`src/rtl/nr_div_seq_ctrl_if.sv`:
```
// Operand/result handshake bundle for the sequential non-restoring divider.
// slave = divider side, master = issue/consumer side.
interface nr_div_seq_ctrl_if #(
  parameter int DW = 4,
  parameter int VW = 2
);
  logic          in_valid;
  logic          in_ready;
  logic [DW-1:0] dividend;
  logic [VW-1:0] divisor;
  logic          flush;
  logic          out_valid;
  logic          out_ready;
  logic [DW-1:0] quotient;
  logic [VW-1:0] remainder;
  logic          div_by_zero;
  logic          busy;

  modport slave (
    input  in_valid, dividend, divisor, flush, out_ready,
    output in_ready, out_valid, quotient, remainder, div_by_zero, busy
  );

  modport master (
    output in_valid, dividend, divisor, flush, out_ready,
    input  in_ready, out_valid, quotient, remainder, div_by_zero, busy
  );
endinterface

```
`src/rtl/nr_div_seq_ctrl.sv`:
```
// Sequential non-restoring divider: one add/sub-and-shift step per clock,
// DW steps plus one remainder-correction cycle, result held until taken.
module nr_div_seq_ctrl #(
  parameter int DW = 4,
  parameter int VW = 2
) (
  input  logic                clk,
  input  logic                rst_n,
  nr_div_seq_ctrl_if.slave    bus
);
  // Signed partial remainder: two guard bits above the divisor width.
  localparam int PW = VW + 2;
  localparam int CW = (DW > 1) ? $clog2(DW) : 1;

  typedef enum logic [1:0] {S_IDLE, S_ITER, S_CORR, S_DONE} state_t;

  state_t        r_state;
  logic [PW-1:0] r_p;
  logic [DW-1:0] r_a;
  logic [VW-1:0] r_d;
  logic [CW-1:0] r_cnt;
  logic          r_in_ready;
  logic          r_out_valid;
  logic          r_busy;
  logic [DW-1:0] r_q;
  logic [VW-1:0] r_r;
  logic          r_dbz;

  logic [PW-1:0] w_t;
  logic [PW-1:0] w_dx;
  logic [PW-1:0] w_p_step;
  logic [DW-1:0] w_a_step;
  logic [PW-1:0] w_p_corr;

  // One iteration: shift next dividend bit into P, add or subtract D by
  // the sign of the old P; quotient digit is 1 when the new P is >= 0.
  always_comb begin
    w_dx     = {{(PW-VW){1'b0}}, r_d};
    w_t      = {r_p[PW-2:0], r_a[DW-1]};
    w_p_step = r_p[PW-1] ? (w_t + w_dx) : (w_t - w_dx);
    w_a_step = {r_a[DW-2:0], ~w_p_step[PW-1]};
    w_p_corr = r_p[PW-1] ? (r_p + w_dx) : r_p;
  end

  // Control FSM with registered handshake and result outputs.
  always_ff @(posedge clk or negedge rst_n) begin
    if (!rst_n) begin
      r_state     <= S_IDLE;
      r_p         <= '0;
      r_a         <= '0;
      r_d         <= '0;
      r_cnt       <= '0;
      r_in_ready  <= 1'b1;
      r_out_valid <= 1'b0;
      r_busy      <= 1'b0;
      r_q         <= '0;
      r_r         <= '0;
      r_dbz       <= 1'b0;
    end else if (bus.flush) begin
      // Abort wins over everything; result registers keep their values.
      r_state     <= S_IDLE;
      r_in_ready  <= 1'b1;
      r_out_valid <= 1'b0;
      r_busy      <= 1'b0;
    end else begin
      case (r_state)
        S_IDLE: begin
          if (bus.in_valid) begin
            r_in_ready <= 1'b0;
            r_busy     <= 1'b1;
            if (bus.divisor != '0) begin
              r_a     <= bus.dividend;
              r_d     <= bus.divisor;
              r_p     <= '0;
              r_cnt   <= CW'(DW-1);
              r_state <= S_ITER;
            end else begin
              // Zero divisor short-circuits straight to a flagged result.
              r_q         <= '1;
              r_r         <= bus.dividend[VW-1:0];
              r_dbz       <= 1'b1;
              r_out_valid <= 1'b1;
              r_state     <= S_DONE;
            end
          end
        end
        S_ITER: begin
          r_p <= w_p_step;
          r_a <= w_a_step;
          if (r_cnt == '0) r_state <= S_CORR;
          else             r_cnt   <= r_cnt - CW'(1);
        end
        S_CORR: begin
          r_p         <= w_p_corr;
          r_q         <= r_a;
          r_r         <= w_p_corr[VW-1:0];
          r_dbz       <= 1'b0;
          r_out_valid <= 1'b1;
          r_state     <= S_DONE;
        end
        S_DONE: begin
          if (bus.out_ready) begin
            r_state     <= S_IDLE;
            r_out_valid <= 1'b0;
            r_in_ready  <= 1'b1;
            r_busy      <= 1'b0;
          end
        end
        default: begin
          r_state     <= S_IDLE;
          r_out_valid <= 1'b0;
          r_in_ready  <= 1'b1;
          r_busy      <= 1'b0;
        end
      endcase
    end
  end

  assign bus.in_ready    = r_in_ready;
  assign bus.out_valid   = r_out_valid;
  assign bus.busy        = r_busy;
  assign bus.quotient    = r_q;
  assign bus.remainder   = r_r;
  assign bus.div_by_zero = r_dbz;
endmodule
```
`src/flat_wrapper.sv`:
```
// flat-port wrapper written by rule: the top's interface ports become plain ports
module nr_div_seq_ctrl_flat 
#(
  parameter int DW = 4,
  parameter int VW = 2
)
  (clk, rst_n, bus_in_valid, bus_dividend, bus_divisor, bus_flush, bus_out_ready, bus_in_ready, bus_out_valid, bus_quotient, bus_remainder, bus_div_by_zero, bus_busy);
  nr_div_seq_ctrl_if #(.DW(DW), .VW(VW)) bus_i ();
  input  logic clk;
  input  logic rst_n;
  input wire logic [$bits(bus_i.in_valid)-1:0] bus_in_valid;
  input wire logic [$bits(bus_i.dividend)-1:0] bus_dividend;
  input wire logic [$bits(bus_i.divisor)-1:0] bus_divisor;
  input wire logic [$bits(bus_i.flush)-1:0] bus_flush;
  input wire logic [$bits(bus_i.out_ready)-1:0] bus_out_ready;
  output wire logic [$bits(bus_i.in_ready)-1:0] bus_in_ready;
  output wire logic [$bits(bus_i.out_valid)-1:0] bus_out_valid;
  output wire logic [$bits(bus_i.quotient)-1:0] bus_quotient;
  output wire logic [$bits(bus_i.remainder)-1:0] bus_remainder;
  output wire logic [$bits(bus_i.div_by_zero)-1:0] bus_div_by_zero;
  output wire logic [$bits(bus_i.busy)-1:0] bus_busy;
  assign bus_i.in_valid = bus_in_valid;
  assign bus_i.dividend = bus_dividend;
  assign bus_i.divisor = bus_divisor;
  assign bus_i.flush = bus_flush;
  assign bus_i.out_ready = bus_out_ready;
  assign bus_in_ready = bus_i.in_ready;
  assign bus_out_valid = bus_i.out_valid;
  assign bus_quotient = bus_i.quotient;
  assign bus_remainder = bus_i.remainder;
  assign bus_div_by_zero = bus_i.div_by_zero;
  assign bus_busy = bus_i.busy;
  nr_div_seq_ctrl #(.DW(DW), .VW(VW)) u_core (.clk(clk), .rst_n(rst_n), .bus(bus_i));
endmodule
```
`config.mk`:
```
export PLATFORM = asap7
export DESIGN_NAME = nr_div_seq_ctrl_flat
export DESIGN_NICKNAME = d
export VERILOG_FILES = /design/src/rtl/nr_div_seq_ctrl_if.sv /design/src/rtl/nr_div_seq_ctrl.sv /design/src/flat_wrapper.sv
export SDC_FILE = /design/constraint.sdc
export NUM_CORES = 1
export LEC_CHECK = 0
export BUFFER_PORTS_ARGS = -buffer_cell BUFx2_ASAP7_75t_R
export CORE_MARGIN = 1.5
export CORE_UTILIZATION = 30
export CORNER = BC
export CTS_CLUSTER_DIAMETER = 10
export CTS_CLUSTER_SIZE = 20
export DETAILED_ROUTE_END_ITERATION = 10
export PLACE_DENSITY_LB_ADDON = 0.2
export SYNTH_ARGS = -nofsm -noshare
export SYNTH_HDL_FRONTEND = slang
export SYNTH_SLANG_ARGS = --single-unit
```
`constraint.sdc`:
```
# times in ps, capacitances in fF
create_clock -name clk -period 365 [get_ports clk]
set_clock_uncertainty 20 [all_clocks]
set_input_delay 36.5 -clock clk [delete_from_list [all_inputs] [get_ports clk]]
set_output_delay 36.5 -clock clk [all_outputs]
set_load 2 [all_outputs]
```
# ---- After elaboration in Yosys (flattened, before gate mapping)
# Index checks and enable logic that the tools add are counted.
# Widths: inputs -> output; s select.
dict set report word_totals {
  reg_bits 24
  input_bits 11
  output_inout_bits 10
  word_cells 84
}
dict set report classes {
  addsub 4
  eq_ne 12
  muxes 37
  bitwise_logic 2
  reduce_logical 17
}
# operator n
set op_table {}
lappend op_table {{$mux 4} 8}
lappend op_table {{$mux 2} 10}
lappend op_table {{$reduce_and 4->1} 5}
lappend op_table {{$pmux 4 s2} 2}
lappend op_table {{$pmux 4 s3} 1}
lappend op_table {{$reduce_and 5->1} 2}
lappend op_table {{$mux 1} 9}
lappend op_table {{$ne 3x3->1 const B} 3}
lappend op_table {{$add 4x2->4} 2}
lappend op_table {{$pmux 2 s2} 2}
lappend op_table {{$pmux 2 s4} 1}
lappend op_table {{$ne 2x2->1 const B} 3}
lappend op_table {{$pmux 1 s2} 3}
lappend op_table {{$reduce_and 3->1} 2}
lappend op_table {{$reduce_bool 2->1} 3}
lappend op_table {{$reduce_bool 3->1} 2}
lappend op_table {{$eq 2x2->1 const B} 2}
lappend op_table {{$logic_not 2->1} 2}
lappend op_table {{$ne 2x1->1 const B} 2}
lappend op_table {{$reduce_bool 4->1} 1}
lappend op_table {{$sub 4x2->4} 1}
lappend op_table {{$ne 3x2->1 const B} 1}
lappend op_table {{$pmux 1 s3} 1}
lappend op_table {{$eq 2x1->1 const B} 1}
lappend op_table {{2 further kinds} 3}

# ---- Longest topological paths before layout
# Gate-level depths: netlist of the first run.
dict set report depth {
  ltp_word 5
  mapped_depth 9
  ltp_nobuf 8
}

# ---- Worst setup path after synthesis of the first run
# No wires, ideal clock.
dict set report synth_timing {
  path_type {reg-to-reg}
  startpoint {register u_core.r_d[0]}
  endpoint {register u_core.r_p[2]}
  setup_time_ps 5.7
  arrival_time_ps 216.4
  required_ps 339.3
  path_slack_ps 122.9
  stages_incl_launch_ff 10
  period_less_slack_ps 242.1
  path_cell_list {DFFASRHQNx1 -> BUFx3 -> INVx2 -> AND2x2 -> XNOR2x2 -> FAx1 -> XNOR2x2 -> XNOR2x2 -> AO32x1 -> AO32x1}
}
dict set report synth_between {
  elab_chain_cells 3
  elab_cells_between_ends 6
  cone_classes {add/sub: 3; mux: 3}
}
# element line
set synth_lines {}
lappend synth_lines {{start, declared} nr_div_seq_ctrl.sv:20} ;# logic [VW-1:0] r_d;
lappend synth_lines {{start signal, assigned} nr_div_seq_ctrl.sv:73} ;# r_d <= bus.divisor;
lappend synth_lines {{$add 4x2->4, or another cell as far along} nr_div_seq_ctrl.sv:42} ;# w_p_corr = r_p[PW-1] ? (r_p + w_dx) : r_p;
lappend synth_lines {{$mux 4 (on tied branches)} {nr_div_seq_ctrl.sv:42, nr_div_seq_ctrl.sv:40}}
lappend synth_lines {{$pmux 4 s3 (*)} nr_div_seq_ctrl.sv:66} ;# case (r_state)
lappend synth_lines {{end signal, assigned} nr_div_seq_ctrl.sv:88} ;# r_p <= w_p_step;
lappend synth_lines {{end signal, assigned} nr_div_seq_ctrl.sv:94} ;# r_p <= w_p_corr;
lappend synth_lines {{end, declared} nr_div_seq_ctrl.sv:18} ;# logic [PW-1:0] r_p;
# Mark *: on every way between the ends. The rest lies on a longest branch, timed or not. The select of a mux whose other input is x is not followed.
# A chain may end at the register's enable or synchronous reset.

# ---- Worst setup path after layout of the first run
dict set report layout_timing {
  startpoint {register u_core.r_state[0]}
  endpoint {register u_core.r_dbz, in the netlist u_core.bus.div_by_zero}
}
dict set report layout_between {
  elab_chain_cells 3
  elab_cells_between_ends 7
  cone_classes {eq/ne: 3; mux: 1; reduce/logical: 3}
}
# element line
set layout_lines {}
lappend layout_lines {{start, declared} nr_div_seq_ctrl.sv:17} ;# state_t r_state;
lappend layout_lines {{start signal, assigned} nr_div_seq_ctrl.sv:48} ;# r_state <= S_IDLE;
lappend layout_lines {{start signal, assigned} nr_div_seq_ctrl.sv:61} ;# r_state <= S_IDLE;
lappend layout_lines {{start signal, assigned} nr_div_seq_ctrl.sv:76} ;# r_state <= S_ITER;
lappend layout_lines {{$logic_not 2->1 or $eq 2x2->1 (tied branches)} nr_div_seq_ctrl.sv:66}
lappend layout_lines {{$ne 2x2->1 (no line) or $reduce_bool 2->1 (tied branches)} -}
lappend layout_lines {{$reduce_and 4->1 (no line)} -}
lappend layout_lines {{end signal, assigned} nr_div_seq_ctrl.sv:58} ;# r_dbz <= 1'b0;
lappend layout_lines {{end signal, assigned} nr_div_seq_ctrl.sv:81} ;# r_dbz <= 1'b1;
lappend layout_lines {{end signal, assigned} nr_div_seq_ctrl.sv:97} ;# r_dbz <= 1'b0;
lappend layout_lines {{end, declared} nr_div_seq_ctrl.sv:27} ;# logic r_dbz;
# Several ways; a longest one is shown, not always the timed one.

==> results of run 1 <==
## registers in the layout, summed over array words and instances (netlist names)
register                count
u_core.r_d                  2
u_core.bus.quotient         4
u_core.bus.out_valid        1
u_core.r_cnt                2
u_core.r_state              2
u_core.bus.div_by_zero      1
u_core.r_a                  4
u_core.r_p                  4
u_core.bus.busy             1
u_core.bus.in_ready         1
u_core.bus.remainder        2
## layout make-up
| type | count | area, sq um | share of cell area [%] |
|---|---|---|---|
| clock buffer | 3 | 0.219 | 0.821 |
| clock inverter | 1 | 0.0729 | 0.274 |
| inverter | 25 | 1.21 | 4.54 |
| multi-input combinational | 104 | 11.4 | 42.9 |
| sequential | 24 | 9.10 | 34.2 |
| tap | 62 | 1.81 | 6.79 |
| tie | 24 | 1.05 | 3.94 |
| timing repair buffer | 24 | 1.75 | 6.57 |
## worst max path at each step
stage,depth (start not counted),endpoint,slack (ps),startpoint
detailed placement,6,u_core.bus.div_by_zero$_DFFE_PN0P_,99,u_core.r_state[0]$_DFFE_PN0P_
CTS,6,u_core.bus.div_by_zero$_DFFE_PN0P_,94,u_core.r_state[0]$_DFFE_PN0P_
global route,6,u_core.bus.div_by_zero$_DFFE_PN0P_,86,u_core.r_state[0]$_DFFE_PN0P_
floorplan,9,u_core.r_p[2]$_DFFE_PN0P_,123,u_core.r_d[0]$_DFFE_PN0P_
global placement,6,u_core.bus.div_by_zero$_DFFE_PN0P_,102,u_core.r_state[0]$_DFFE_PN0P_
finish,6,u_core.bus.div_by_zero$_DFFE_PN0P_,94,u_core.r_state[0]$_DFFE_PN0P_
## layer usage
layer	track usage, %	vias up
M4	1.85	8
M1	-	614
M7	0	-
M6	0	0
M3	8.01	56
M5	0.667	0
M2	10.2	918
## cell usage after synthesis, drive strengths merged
master and number:
DFFASRHQN 24, AO221 3, AOI22 2, INV 25, OAI21 3, FA 2, XNOR2 6, OR4 2
TIEHI 1, OA211 8, BUF 8, NOR3 1, AND4 2, AO21 14, AND2 6, NAND2 8
AOI21 12, AO22 1, AOI221 1, NOR2 4, AO32 2, OR3 8, OA21 9, AND3 10
## cells by family (layout without fill, tap and decap cells)
logic type | after synthesis | count (layout) | share of synthesized area (%)
other cells | 1 | 24 | 0.194
flops | 24 | 24 | 40.3
xor+xnor | 6 | 6 | 4.26
buf+inv | 33 | 53 | 8.97
compound gates | 55 | 55 | 27.2
fa+ha+maj | 2 | 2 | 1.81
simple gates | 41 | 41 | 17.3
## cells in the final DEF, fill, tap and decap left out, types with 3 or more instances in the layout
master and n:
BUFx2 27, DFFASRHQNx1 24, TIEHIx1 24, INVx1 19, AOI21x1 12, AO21x1 12, OA21x2 9, AND3x1 9
OR3x1 8, OA211x2 8, NAND2x1 7, XNOR2x2 6, INVx2 5, NOR2x1 4, AND2x2 4, OAI21x1 3
AO221x1 3
## critical path, delay by kind of cell, from the launching register on
kind                   cells  cell delay, ps
AO/OA/AOI/OAI              2              41
buffers and inverters      2              34
flip-flops                 1              90
AND/OR/NAND/NOR            2              70
## power breakdown
part / internal (mW) / switching [mW]
sequential: 0.170 / 0.0761
clock: 0.0129 / 0.0326
combinational: 0.208 / 0.180
## repair_timing
item,4_1_cts,5_1_grt
setup endpoints to repair,0,0
endpoints found under the hold margin,24,0
hold buffers,4,0
setup buffers,0,0
## through the flow
| step | setup slack [ps] | power [mW] |
|---|---|---|
| 2_1_floorplan | 123 | 0.598 |
| 3_3_place_gp | 102 | 0.640 |
| 3_5_place_dp | 99.5 | 0.638 |
| 4_1_cts | 94.0 | 0.684 |
| 5_1_grt | 86.2 | 0.708 |
| 6_report | 93.8 | 0.679 |
==> flow_summary.html, run 1 <==
<table>
<tr><th>Metric</th><th>Value</th></tr>
<tr><th colspan="2">Status</th></tr>
<tr><td>Outcome</td><td>completed</td></tr>
<tr><th colspan="2">Timing</th></tr>
<tr><td>Worst-Margin Slew</td><td>109 ps</td></tr>
<tr><td>Maximum operating frequency</td><td>between 3000 and 4000 MHz</td></tr>
<tr><td>Fin Hold WS</td><td>around 1.9 ps</td></tr>
<tr><td>Fraction of the cycle the final worst path needs</td><td>74.3%</td></tr>
<tr><td>Max-slew violations</td><td>0</td></tr>
<tr><td>Count of final hold-check violations</td><td>0</td></tr>
<tr><td>Worst rel slew slack</td><td>66.0%</td></tr>
<tr><td>Shortest period the worst path allows</td><td>271 ps</td></tr>
<tr><td>Final setup violation count</td><td>0</td></tr>
<tr><td>RSZ-0062 raised after global routing</td><td>false</td></tr>
<tr><td>TNS Setup</td><td>0 ps</td></tr>
<tr><th colspan="2">Placement</th></tr>
<tr><td>GPL Wtd Cong</td><td>0.522</td></tr>
<tr><td>Cell area after placement</td><td>26.1 sq um</td></tr>
<tr><td>Total half-perimeter wirelength after legalization and detailed placement</td><td>351 um</td></tr>
<tr><td>Number of buffer cells added on primary ports</td><td>20</td></tr>
<tr><td>Cell total after placement</td><td>259</td></tr>
<tr><th colspan="2">Finish</th></tr>
<tr><td>Number of fillers in the final layout</td><td>377</td></tr>
<tr><td>Final Core Density</td><td>36.8%</td></tr>
<tr><td>Final-stage net count</td><td>219</td></tr>
<tr><td>Area delta synth-&gt;final</td><td>17.9%</td></tr>
<tr><td>Fraction of final layout cells sized beyond drive strength 1</td><td>around 33%</td></tr>
<tr><td>Cell Count, Final, Fillers Out</td><td>between 200 and 300</td></tr>
<tr><td>Number of diodes added for antenna fixing</td><td>0</td></tr>
<tr><td>Post-Layout Inst Area</td><td>26.6 sq um</td></tr>
<tr><th colspan="2">Routing</th></tr>
<tr><td>DR vias</td><td>~1600</td></tr>
<tr><td>Post-detailed-routing wire length</td><td>461 um</td></tr>
<tr><td>DR top layer</td><td>M5</td></tr>
<tr><td>Detailed-routed wire length on M3</td><td>approximately 220 um</td></tr>
<tr><td>Wire length per cell after detailed routing</td><td>1.73 um</td></tr>
<tr><td>M4 wire length</td><td>35 um</td></tr>
<tr><td>Number of detailed-route iterations in the first pass</td><td>2</td></tr>
<tr><td>Detail Route Antenna Nets</td><td>0</td></tr>
<tr><td>Via-to-Cell Ratio</td><td>about 6.0</td></tr>
<tr><td>DRC violations left</td><td>0</td></tr>
<tr><td>Violation count after the first detailed-routing iteration</td><td>53</td></tr>
<tr><td>Routed length on M2</td><td>204 um</td></tr>
<tr><th colspan="2">Yosys</th></tr>
<tr><td>Share of the synthesized area in the top cell type</td><td>40.3%</td></tr>
<tr><td>Post-Syn Instances</td><td>162</td></tr>
<tr><td>Share of synthesized area occupied by flip-flops and latches</td><td>40.3%</td></tr>
<tr><td>Area contributors post-synth</td><td>DFFASRHQNx1 40%, AOI21x1 6.2%, AO21x1 4.6%</td></tr>
<tr><td>Cell type with the highest aggregate area in the netlist</td><td>DFFASRHQNx1</td></tr>
<tr><td>Number of warnings reported in the yosys synthesis log</td><td>1</td></tr>
<tr><td>Yosys reg bits</td><td>24</td></tr>
<tr><td>Synth unique cells</td><td>32</td></tr>
<tr><td>Mapped cell area</td><td>22.6 sq um</td></tr>
<tr><td>Average cell area after synthesis</td><td>between 0.1 and 0.15 sq um</td></tr>
<tr><th colspan="2">Die</th></tr>
<tr><td>Starting density of the core</td><td>31.2%</td></tr>
<tr><td>Number of I/O pins</td><td>21</td></tr>
<tr><td>Cell row count</td><td>31</td></tr>
<tr><td>Die area</td><td>136 sq um</td></tr>
<tr><td>Height of the die</td><td>11.7 um</td></tr>
<tr><td>Core area</td><td>72.3 sq um</td></tr>
<tr><td>Die width</td><td>11.7 um</td></tr>
<tr><th colspan="2">Worst setup path</th></tr>
<tr><td>Kind of launch point of the worst setup path</td><td>flop</td></tr>
<tr><td>Required time at the worst-slack endpoint</td><td>370 ps</td></tr>
<tr><td>Reg-to-reg critical path endpoint</td><td>u_core.bus.div_by_zero$_DFFE_PN0P_</td></tr>
<tr><td>Crit Reg-Reg Startpoint</td><td>u_core.r_state[0]$_DFFE_PN0P_</td></tr>
<tr><td>Maximum fanout encountered on the critical timing path</td><td>17</td></tr>
<tr><td>Worst Setup Path Type</td><td>flop to flop</td></tr>
<tr><td>Max incr delay on CP</td><td>90 ps</td></tr>
<tr><td>Worst Path Arrival</td><td>276 ps</td></tr>
<tr><td>Critical path's slowest cell</td><td>DFFASRHQNx1</td></tr>
<tr><td>Worst-path cell chain</td><td>INVx4 &gt; OR3x1 &gt; AO21x2 &gt; INVx2 &gt; OR4x1 &gt; AOI22x1</td></tr>
<tr><td>Type of element capturing the critical path</td><td>flop</td></tr>
<tr><td>Worst reg2reg path depth</td><td>6</td></tr>
<tr><td>Worst R2R Setup Slack</td><td>94 ps</td></tr>
<tr><th colspan="2">Clock network</th></tr>
<tr><td>Number of CTS-inserted buffers</td><td>3</td></tr>
<tr><td>Clock tree from TritonCTS</td><td>done</td></tr>
<tr><td>Clock slew at reported path FFs</td><td>32 ps</td></tr>
<tr><td>H-tree levels</td><td>1</td></tr>
<tr><td>CTS Root Cell</td><td>BUFx2</td></tr>
<tr><td>Number of cells upsized or downsized after cts</td><td>0</td></tr>
<tr><td>Clock insertion delay at the later pin of the skew report</td><td>37 ps</td></tr>
<tr><td>Clock Path Buffers</td><td>2</td></tr>
<tr><td># clock sinks</td><td>24</td></tr>
<tr><th colspan="2">Flow run</th></tr>
<tr><td>Max-cap viol count</td><td>0</td></tr>
<tr><th colspan="2">Global routing</th></tr>
<tr><td>Vias in the first global route</td><td>1468</td></tr>
<tr><td>Maximum number of pins on one net before global-route repair</td><td>24</td></tr>
<tr><td>Overall overflow remaining after global route</td><td>0</td></tr>
<tr><td>Total track usage</td><td>4.26%</td></tr>
<tr><td>Global-route wire length before repair</td><td>approximately 750 um</td></tr>
<tr><th colspan="2">Power</th></tr>
<tr><td>P_leak</td><td>between 10 and 15 nW</td></tr>
<tr><td>Pwr dens</td><td>25500 nW/um^2</td></tr>
<tr><td>Worst voltage drop across the vdd grid</td><td>4180 uV</td></tr>
<tr><th colspan="2">Worst hold path</th></tr>
<tr><td>Worst hold path type</td><td>primary input to asynchronous set/reset pin</td></tr>
</table>
Note: power is estimated with default switching activity, not from simulation.
==> run 2: changes to the inputs <==
==> constraint.sdc (replaced) <==
# times in ps, capacitances in fF
create_clock -name clk -period 280 [get_ports clk]
set_clock_uncertainty 20 [all_clocks]
set_input_delay 28 -clock clk [delete_from_list [all_inputs] [get_ports clk]]
set_output_delay 28 -clock clk [all_outputs]
set_load 2 [all_outputs]
==> run 2 against run 1 <==
Against the previous run: wire length increased by 3.7%; critical path type unchanged; global-route usage increased by 0.097 points; sequential share of layout area fell by 1.6 points; critical path depth rose by 2; first-iteration DRC count is 91% higher; maximum frequency grew 13%; cell count grew 5.6%; die area unchanged; critical endpoint is now u_core.r_p[2]$_DFFE_PN0P_; utilization increased by 1.8 points; flip-flop and latch count stayed put.
==> flow_summary.html, run 2 (synthesis gave the netlist of run 1 again) <==
<table>
<tr><th>Metric</th><th>Value</th></tr>
<tr><th colspan="2">Status</th></tr>
<tr><td>Outcome</td><td>completed (unchanged)</td></tr>
<tr><th colspan="2">Die</th></tr>
<tr><td>Core area</td><td>72.3 sq um (unchanged)</td></tr>
<tr><td>Die width</td><td>11.7 um (unchanged)</td></tr>
<tr><td>Die area</td><td>136 sq um (unchanged)</td></tr>
<tr><td>Height of the die</td><td>11.7 um (unchanged)</td></tr>
<tr><td>Number of I/O pins</td><td>21 (unchanged)</td></tr>
<tr><td>Cell row count</td><td>31 (unchanged)</td></tr>
<tr><td>Starting density of the core</td><td>31.2% (unchanged)</td></tr>
<tr><th colspan="2">Worst setup path</th></tr>
<tr><td>Max incr delay on CP</td><td>50 ps (was 90 ps)</td></tr>
<tr><td>Gate family responsible for the most delay along the worst path</td><td>XOR/XNOR gates (was flip-flops)</td></tr>
<tr><td>Number of buffer and inverter stages on the critical path</td><td>1 (was 2)</td></tr>
<tr><td>Worst reg2reg path depth</td><td>8 (was 6)</td></tr>
<tr><td>Critical path's slowest cell</td><td>DFFASRHQNx1 (unchanged)</td></tr>
<tr><td>Instance count on the critical path</td><td>8 (was 6)</td></tr>
<tr><td>Worst Path Arrival</td><td>247 ps (was 276 ps)</td></tr>
<tr><td>Worst-path cell chain</td><td>INVx2 &gt; AND2x2 &gt; XNOR2x2 &gt; FAx1 &gt; XNOR2x2 &gt; XNOR2x2 &gt; AO32x1 &gt; AO32x1 (was INVx4 &gt; OR3x1 &gt; AO21x2 &gt; INVx2 &gt; OR4x1 &gt; AOI22x1)</td></tr>
<tr><td>Cell type with the highest occurrence count on the critical path</td><td>XNOR2x2</td></tr>
<tr><td>Worst Setup Path Type</td><td>flop to flop (unchanged)</td></tr>
<tr><td>Kind of launch point of the worst setup path</td><td>flop (unchanged)</td></tr>
<tr><td>Maximum fanout encountered on the critical timing path</td><td>5 (was 17)</td></tr>
<tr><td>Required time at the worst-slack endpoint</td><td>287 ps (was 370 ps)</td></tr>
<tr><td>Type of element capturing the critical path</td><td>flop (unchanged)</td></tr>
<tr><th colspan="2">Placement</th></tr>
<tr><td>Total half-perimeter wirelength after legalization and detailed placement</td><td>358 um (was 351 um)</td></tr>
<tr><td>GPL Wtd Cong</td><td>0.509 (was 0.522)</td></tr>
<tr><td>Number of buffer cells added on primary ports</td><td>20 (unchanged)</td></tr>
<tr><th colspan="2">Worst hold path</th></tr>
<tr><td>Worst hold path type</td><td>primary input to flop (was primary input to asynchronous set/reset pin)</td></tr>
<tr><td>Hold path cells</td><td>4</td></tr>
<tr><th colspan="2">Finish</th></tr>
<tr><td>Leading cell types in the layout, fill and taps excluded</td><td>37 x BUFx2, 24 x DFFASRHQNx1, 24 x TIEHIx1 (was 27 x BUFx2, 24 x DFFASRHQNx1, 24 x TIEHIx1)</td></tr>
<tr><td>Area delta synth-&gt;final</td><td>23.5% (was 17.9%)</td></tr>
<tr><td>Final-stage net count</td><td>234 (was 219)</td></tr>
<tr><td>Number of diodes added for antenna fixing</td><td>0 (unchanged)</td></tr>
<tr><td>Fraction of final layout cells sized beyond drive strength 1</td><td>37.3% (was 32.7%)</td></tr>
<tr><td>Most common cell after layout, fill and taps aside</td><td>BUFx2 (unchanged)</td></tr>
<tr><th colspan="2">Routing</th></tr>
<tr><td>Violation count after the first detailed-routing iteration</td><td>101 (was 53)</td></tr>
<tr><td>DR top layer</td><td>M5 (unchanged)</td></tr>
<tr><td>DRC violations left</td><td>0 (unchanged)</td></tr>
<tr><td>Number of detailed-route iterations in the first pass</td><td>4 (was 2)</td></tr>
<tr><td>Detail Route Antenna Nets</td><td>0 (unchanged)</td></tr>
<tr><td>Via-to-Cell Ratio</td><td>5.84 (was 5.98)</td></tr>
<tr><td>M4 wire length</td><td>41 um (was 35 um)</td></tr>
<tr><td>Routed length on M2</td><td>219 um (was 204 um)</td></tr>
<tr><td>DR vias</td><td>1648 (was 1596)</td></tr>
<tr><td>Post-detailed-routing wire length</td><td>478 um (was 461 um)</td></tr>
<tr><td>Wire length per cell after detailed routing</td><td>1.70 um (was 1.73 um)</td></tr>
<tr><td>Detailed-routed wire length on M3</td><td>211 um (was 215 um)</td></tr>
<tr><th colspan="2">Power</th></tr>
<tr><td>Part of the total power dissipated in the clock network</td><td>7.9% (was 6.7%)</td></tr>
<tr><td>Net switching fraction of the power</td><td>41.3% (was 42.5%)</td></tr>
<tr><td>Reported net switching power</td><td>0.380 mW (was 0.288 mW)</td></tr>
<tr><td>Internal Dissipation</td><td>0.540 mW (was 0.390 mW)</td></tr>
<tr><td>Sequential cell fraction of total power</td><td>31.7% (was 36.2%)</td></tr>
<tr><td>P_leak</td><td>14.1 nW (was 13.2 nW)</td></tr>
<tr><td>Total power</td><td>0.921 mW (was 0.679 mW)</td></tr>
<tr><td>Worst voltage drop across the vdd grid</td><td>5360 uV (was 4180 uV)</td></tr>
<tr><td>Share of total power in combinational logic</td><td>60.4% (was 57.0%)</td></tr>
<tr><td>Pwr dens</td><td>33000 nW/um^2 (was 25500 nW/um^2)</td></tr>
<tr><th colspan="2">Clock network</th></tr>
<tr><td>Clock insertion delay at the later pin of the skew report</td><td>38 ps (was 37 ps)</td></tr>
<tr><td>Post-CTS Hold Buffers</td><td>14 (was 4)</td></tr>
<tr><td>Clock slew at reported path FFs</td><td>31 ps (was 32 ps)</td></tr>
<tr><td>CTS Root Cell</td><td>BUFx2 (unchanged)</td></tr>
<tr><td># clock sinks</td><td>24 (unchanged)</td></tr>
<tr><td>H-tree levels</td><td>1 (unchanged)</td></tr>
<tr><td>Post-CTS setup repair buffer count</td><td>0 (unchanged)</td></tr>
<tr><td>Number of cells upsized or downsized after cts</td><td>0 (unchanged)</td></tr>
<tr><td>Clock Path Buffers</td><td>2 (unchanged)</td></tr>
<tr><td>Clock tree from TritonCTS</td><td>done (unchanged)</td></tr>
<tr><td>Number of CTS-inserted buffers</td><td>3 (unchanged)</td></tr>
<tr><th colspan="2">Global routing</th></tr>
<tr><td>Global-route wire length before repair</td><td>763 um (was 752 um)</td></tr>
<tr><td>Overall overflow remaining after global route</td><td>0 (unchanged)</td></tr>
<tr><td>Maximum number of pins on one net before global-route repair</td><td>24 (unchanged)</td></tr>
<tr><td>Total track usage</td><td>4.35% (was 4.26%)</td></tr>
<tr><td>Vias in the first global route</td><td>1517 (was 1468)</td></tr>
<tr><th colspan="2">Timing</th></tr>
<tr><td>Final setup violation count</td><td>0 (unchanged)</td></tr>
<tr><td>Max-slew violations</td><td>0 (unchanged)</td></tr>
<tr><td>RSZ-0062 raised after global routing</td><td>false (unchanged)</td></tr>
<tr><td>TNS Setup</td><td>0 ps (unchanged)</td></tr>
<tr><td>Worst rel slew slack</td><td>75.9% (was 66.0%)</td></tr>
<tr><td>Count of final hold-check violations</td><td>0 (unchanged)</td></tr>
<tr><td>Maximum operating frequency</td><td>4160 MHz (was 3690 MHz)</td></tr>
<tr><td>Shortest period the worst path allows</td><td>240 ps (was 271 ps)</td></tr>
<tr><td>Worst-Margin Slew</td><td>77.3 ps (was 109 ps)</td></tr>
<tr><td>Fraction of the cycle the final worst path needs</td><td>85.8% (was 74.3%)</td></tr>
<tr><th colspan="2">Flow run</th></tr>
<tr><td>Max-cap viol count</td><td>0 (unchanged)</td></tr>
</table>
-- run 2: metrics by stage --
step                      util [%]  hold WS [ps]  instances  setup WS [ps]  instance area [sq um]
after floorplan                  -         -17.8        185           37.9                   23.6
after global placement        36.6          18.8        264           45.8                   26.5
after detailed placement      36.6          19.6        264           43.1                   26.5
after CTS                     38.6          1.23        282           40.3                   27.9
after global routing          38.6         0.362        282           33.6                   27.9
final                         38.6          1.75        282           39.7                   27.9
-- run 2: tightest hold or removal path: cells and delay by family --
kind / cells / cell delay [ps]
AND/OR/NAND/NOR: 2 / 31
buffers and inverters: 2 / 15
-- run 2: worst paths after layout --
| kind | start | to | slack, ps |
|---|---|---|---|
| setup / recovery | u_core.r_d[0]$_DFFE_PN0P_ | u_core.r_p[2]$_DFFE_PN0P_ | 40 |
| hold / removal | bus_out_ready | u_core.bus.busy$_DFFE_PN0P_ | 2 |
| setup reg to reg | u_core.r_d[0]$_DFFE_PN0P_ | u_core.r_p[2]$_DFFE_PN0P_ | 40 |
| hold reg to reg | u_core.bus.div_by_zero$_DFFE_PN0P_ | u_core.bus.div_by_zero$_DFFE_PN0P_ | 19 |
| max in group asynchronous | rst_n | u_core.r_d[0]$_DFFE_PN0P_ | 197 |
| min in group asynchronous | rst_n | u_core.bus.in_ready$_DFFE_PN1P_ | 5 |
-- run 2: power by group through the flow --
stage / clock (mW) / sequential [mW] / combinational (mW)
CTS: 0.0747 / 0.293 / 0.560
global placement: 0 / 0.297 / 0.554
floorplan: 0 / 0.275 / 0.505
finish: 0.0726 / 0.292 / 0.556
detailed placement: 0 / 0.297 / 0.555
global route: 0.0776 / 0.297 / 0.582
-- run 2: area by class of cell --
| cell class | count | area [sq um] |
|---|---|---|
| tie cells | 24 | 1.05 |
| flip-flops and latches | 24 | 9.10 |
| fillers | 372 | 44.4 |
| well taps | 62 | 1.81 |
| multi-input cells | 104 | 11.4 |
| inverters | 25 | 1.21 |
| repair buffers | 39 | 2.92 |
| clock buffers | 4 | 0.394 |
-- run 2: layer usage --
metal	track usage [%]	vias up
M5	0.970	0
M7	0	-
M2	10.8	915
M6	0	0
M3	7.94	78
M4	1.50	11
M1	-	644
==> run 3: changes to the inputs <==
--- a/config.mk
+++ b/config.mk
@@ -7,8 +7,9 @@
 export LEC_CHECK = 0
 export BUFFER_PORTS_ARGS = -buffer_cell BUFx2_ASAP7_75t_R
 export CORE_MARGIN = 1.5
-export CORE_UTILIZATION = 30
+export CORE_UTILIZATION = 60
 export CORNER = BC
+export CTS_BUF_LIST = BUFx8_ASAP7_75t_R
 export CTS_CLUSTER_DIAMETER = 10
 export CTS_CLUSTER_SIZE = 20
 export DETAILED_ROUTE_END_ITERATION = 10
==> run 3 against run 2 <==
Against the previous run: clock power increased by 27%; sequential share of layout area rose by 1.1 points; wire length down 7.5%; flip-flop and latch count unchanged; utilization grew 36 points; maximum frequency about the same; global-route usage grew 2.1 points; first-iteration DRC count shrank 54%; non-clock buffer count decreased by 8; via count grew 2.9%; final area is 3.3% lower; worst hold slack worse by 0.80 ps; critical endpoint unchanged; largest cell class unchanged; highest routed layer unchanged.
==> flow_summary.html, run 3 (synthesis gave the netlist of run 1 again) <==
<table>
<tr><th>Metric</th><th>Value</th></tr>
<tr><th colspan="2">Finish</th></tr>
<tr><td>Area of the multi-input gates</td><td>11.4 sq um (unchanged)</td></tr>
<tr><td>Fraction of final layout cells sized beyond drive strength 1</td><td>34.9% (was 37.3%)</td></tr>
<tr><td>Number of diodes added for antenna fixing</td><td>0 (unchanged)</td></tr>
<tr><td>Final-stage net count</td><td>226 (was 234)</td></tr>
<tr><td>Cell Count, Final, Fillers Out</td><td>256 (was 282)</td></tr>
<tr><td>Number of fillers in the final layout</td><td>165 (was 372)</td></tr>
<tr><td>Storage element area</td><td>9.10 sq um (unchanged)</td></tr>
<tr><td>Post-Layout Inst Area</td><td>27.0 sq um (was 27.9 sq um)</td></tr>
<tr><td>Area delta synth-&gt;final</td><td>19.4% (was 23.5%)</td></tr>
<tr><td>Leading cell types in the layout, fill and taps excluded</td><td>27 x BUFx2, 24 x DFFASRHQNx1, 24 x TIEHIx1 (was 37 x BUFx2, 24 x DFFASRHQNx1, 24 x TIEHIx1)</td></tr>
<tr><td>Most common cell after layout, fill and taps aside</td><td>BUFx2 (unchanged)</td></tr>
<tr><th colspan="2">Routing</th></tr>
<tr><td>Wire length per cell after detailed routing</td><td>1.73 um (was 1.70 um)</td></tr>
<tr><td>Post-detailed-routing wire length</td><td>442 um (was 478 um)</td></tr>
<tr><td>Number of detailed-route iterations in the first pass</td><td>3 (was 4)</td></tr>
<tr><td>Detail Route Antenna Nets</td><td>0 (unchanged)</td></tr>
<tr><td>Violation count after the first detailed-routing iteration</td><td>46 (was 101)</td></tr>
<tr><td>M4 wire length</td><td>51 um (was 41 um)</td></tr>
<tr><td>DR vias</td><td>1696 (was 1648)</td></tr>
<tr><td>Routed length on M2</td><td>154 um (was 219 um)</td></tr>
<tr><td>DRC violations left</td><td>0 (unchanged)</td></tr>
<tr><td>Via-to-Cell Ratio</td><td>6.63 (was 5.84)</td></tr>
<tr><td>Detailed-routed wire length on M3</td><td>231 um (was 211 um)</td></tr>
<tr><th colspan="2">Clock network</th></tr>
<tr><td>Clock slew at reported path FFs</td><td>13 ps (was 31 ps)</td></tr>
<tr><td>Number of cells upsized or downsized after cts</td><td>0 (unchanged)</td></tr>
<tr><td>H-tree levels</td><td>1 (unchanged)</td></tr>
<tr><td>Clock Path Buffers</td><td>2 (unchanged)</td></tr>
<tr><td>CTS Root Cell</td><td>BUFx8 (was BUFx2)</td></tr>
<tr><td>Clock insertion delay at the later pin of the skew report</td><td>35 ps (was 38 ps)</td></tr>
<tr><td>Number of CTS-inserted buffers</td><td>3 (unchanged)</td></tr>
<tr><td># clock sinks</td><td>24 (unchanged)</td></tr>
<tr><td>Clock tree from TritonCTS</td><td>done (unchanged)</td></tr>
<tr><th colspan="2">Worst setup path</th></tr>
<tr><td>Worst reg2reg path depth</td><td>7 (was 8)</td></tr>
<tr><td>Worst R2R Setup Slack</td><td>40 ps (about the same)</td></tr>
<tr><td>Reg-to-reg critical path endpoint</td><td>u_core.r_p[2]$_DFFE_PN0P_ (unchanged)</td></tr>
<tr><td>Worst Setup Path Type</td><td>flop to flop (unchanged)</td></tr>
<tr><td>Crit Reg-Reg Startpoint</td><td>u_core.r_p[3]$_DFFE_PN0P_ (was u_core.r_d[0]$_DFFE_PN0P_)</td></tr>
<tr><td>Required time at the worst-slack endpoint</td><td>291 ps (was 287 ps)</td></tr>
<tr><td>Kind of launch point of the worst setup path</td><td>flop (unchanged)</td></tr>
<tr><td>Type of element capturing the critical path</td><td>flop (unchanged)</td></tr>
<tr><td>Worst Path Arrival</td><td>252 ps (was 247 ps)</td></tr>
<tr><td>Maximum fanout encountered on the critical timing path</td><td>7 (was 5)</td></tr>
<tr><th colspan="2">Power</th></tr>
<tr><td>Sequential cell fraction of total power</td><td>32.0% (was 31.7%)</td></tr>
<tr><td>Worst voltage drop across the vdd grid</td><td>10400 uV (was 5360 uV)</td></tr>
<tr><td>Reported net switching power</td><td>0.387 mW (was 0.380 mW)</td></tr>
<tr><td>Pwr dens</td><td>34900 nW/um^2 (was 33000 nW/um^2)</td></tr>
<tr><td>P_leak</td><td>13.9 nW (was 14.1 nW)</td></tr>
<tr><td>Part of the total power dissipated in the clock network</td><td>9.8% (was 7.9%)</td></tr>
<tr><td>Internal Dissipation</td><td>0.556 mW (was 0.540 mW)</td></tr>
<tr><td>Net switching fraction of the power</td><td>41.0% (was 41.3%)</td></tr>
<tr><td>Share of total power in combinational logic</td><td>58.3% (was 60.4%)</td></tr>
<tr><th colspan="2">Placement</th></tr>
<tr><td>Total half-perimeter wirelength after legalization and detailed placement</td><td>339 um (was 358 um)</td></tr>
<tr><td>Cell area after placement</td><td>25.9 sq um (was 26.5 sq um)</td></tr>
<tr><td>GPL Wtd Cong</td><td>0.513 (was 0.509)</td></tr>
<tr><td>Cell total after placement</td><td>245 (was 264)</td></tr>
<tr><td>Number of buffer cells added on primary ports</td><td>20 (unchanged)</td></tr>
<tr><th colspan="2">Die</th></tr>
<tr><td>Number of I/O pins</td><td>21 (unchanged)</td></tr>
<tr><td>Cell row count</td><td>22 (was 31)</td></tr>
<tr><td>Starting density of the core</td><td>62.3% (was 31.2%)</td></tr>
<tr><td>Die width</td><td>9.14 um (was 11.7 um)</td></tr>
<tr><td>Die area</td><td>83.5 sq um (was 136 sq um)</td></tr>
<tr><td>Core area</td><td>36.2 sq um (was 72.3 sq um)</td></tr>
<tr><td>Height of the die</td><td>9.14 um (was 11.7 um)</td></tr>
<tr><th colspan="2">Timing</th></tr>
<tr><td>Max-slew violations</td><td>0 (unchanged)</td></tr>
<tr><td>Fin Hold WS</td><td>0.952 ps (was 1.75 ps)</td></tr>
<tr><td>Count of final hold-check violations</td><td>0 (unchanged)</td></tr>
<tr><td>Worst-Margin Slew</td><td>75.9 ps (was 77.3 ps)</td></tr>
<tr><td>Fraction of the cycle the final worst path needs</td><td>85.8% (about the same)</td></tr>
<tr><td>Worst rel slew slack</td><td>76.3% (was 75.9%)</td></tr>
<tr><td>Final setup violation count</td><td>0 (unchanged)</td></tr>
<tr><td>Maximum operating frequency</td><td>4160 MHz (about the same)</td></tr>
<tr><td>RSZ-0062 raised after global routing</td><td>false (unchanged)</td></tr>
<tr><td>Shortest period the worst path allows</td><td>240 ps (about the same)</td></tr>
<tr><td>TNS Setup</td><td>0 ps (unchanged)</td></tr>
<tr><th colspan="2">Global routing</th></tr>
<tr><td>Vias in the first global route</td><td>1578 (was 1517)</td></tr>
<tr><td>Overall overflow remaining after global route</td><td>0 (unchanged)</td></tr>
<tr><td>Total track usage</td><td>6.48% (was 4.35%)</td></tr>
<tr><td>Maximum number of pins on one net before global-route repair</td><td>24 (unchanged)</td></tr>
<tr><td>Global-route wire length before repair</td><td>732 um (was 763 um)</td></tr>
<tr><td>Gr busiest metal</td><td>M2 (unchanged)</td></tr>
<tr><td>GR Layer Usage M2</td><td>14.5% (was 10.8%)</td></tr>
<tr><td>Global routing M3 resource utilization</td><td>13.7% (was 7.94%)</td></tr>
<tr><td>M4 routing resource usage after global routing</td><td>1.81% (was 1.50%)</td></tr>
<tr><th colspan="2">Worst hold path</th></tr>
<tr><td>Hold path cells</td><td>3 (was 4)</td></tr>
<tr><td>Hold Path End</td><td>u_core.r_d[1]$_DFFE_PN0P_ (was u_core.bus.busy$_DFFE_PN0P_)</td></tr>
<tr><td>Worst hold path startpoint</td><td>bus_in_valid (was bus_out_ready)</td></tr>
<tr><td>Worst hold path type</td><td>primary input to flop (unchanged)</td></tr>
<tr><th colspan="2">Flow run</th></tr>
<tr><td>Max-cap viol count</td><td>0 (unchanged)</td></tr>
<tr><th colspan="2">Status</th></tr>
<tr><td>Outcome</td><td>completed (unchanged)</td></tr>
</table>
[run 3: worst max path at each step]
stage                                  startpoint                          endpoint  slack [ps]
floorplan               u_core.r_d[0]$_DFFE_PN0P_         u_core.r_p[2]$_DFFE_PN0P_          38
global route        u_core.r_state[1]$_DFFE_PN0P_  u_core.bus.out_valid$_DFFE_PN0P_          35
finish                  u_core.r_p[3]$_DFFE_PN0P_         u_core.r_p[2]$_DFFE_PN0P_          40
detailed placement      u_core.r_p[3]$_DFFE_PN0P_         u_core.r_p[2]$_DFFE_PN0P_          43
global placement        u_core.r_d[0]$_DFFE_PN0P_         u_core.r_p[2]$_DFFE_PN0P_          46
CTS                     u_core.r_p[3]$_DFFE_PN0P_         u_core.r_p[2]$_DFFE_PN0P_          40
[run 3: through the flow]
step	total power, mW	utilization, %	setup WS (ps)
floorplan	0.779	-	37.9
global placement	0.836	71.4	46.3
detailed placement	0.846	71.4	42.5
CTS	0.941	74.5	40.0
global route	0.973	74.5	35.5
finish	0.943	74.5	39.7
[run 3: what timing repair did]
| item | CTS | global route |
|---|---|---|
| setup buffers | 0 | 0 |
| hold endpoints to repair | 26 | 0 |
| hold buffers | 7 | 0 |
[run 3: power groups by stage]
stage	registers [mW]	clock network, mW	logic (mW)
2_1_floorplan	0.275	0	0.505
3_3_place_gp	0.302	0	0.534
3_5_place_dp	0.304	0	0.542
4_1_cts	0.301	0.0935	0.547
5_1_grt	0.307	0.0977	0.569
6_report	0.301	0.0922	0.549
[run 3: final cells by class]
class                      count  share of cell area, %
sequential                    24                   33.7
inverter                      25                   4.48
timing repair buffer          31                   8.59
multi-input combinational    104                   42.4
tap                           44                   4.75
tie                           24                   3.89
clock inverter                 1                  0.270
clock buffer                   3                   1.94
[run 3: layer usage]
layer / up-vias / share of wire (%)
M1: 628 / -
M2: 926 / 35
M3: 133 / 52
M4: 9 / 12
M5: 0 / 0.90
M6: 0 / 0
M7: - / 0
[run 3: worst max-delay path, stage by stage, from the launching register on]
cell and delay (ps):
DFFASRHQNx1 57, AND2x2 20, XNOR2x2 27, FAx1 19
XNOR2x2 26, XNOR2x2 24, AO32x1 20, AO32x1 23
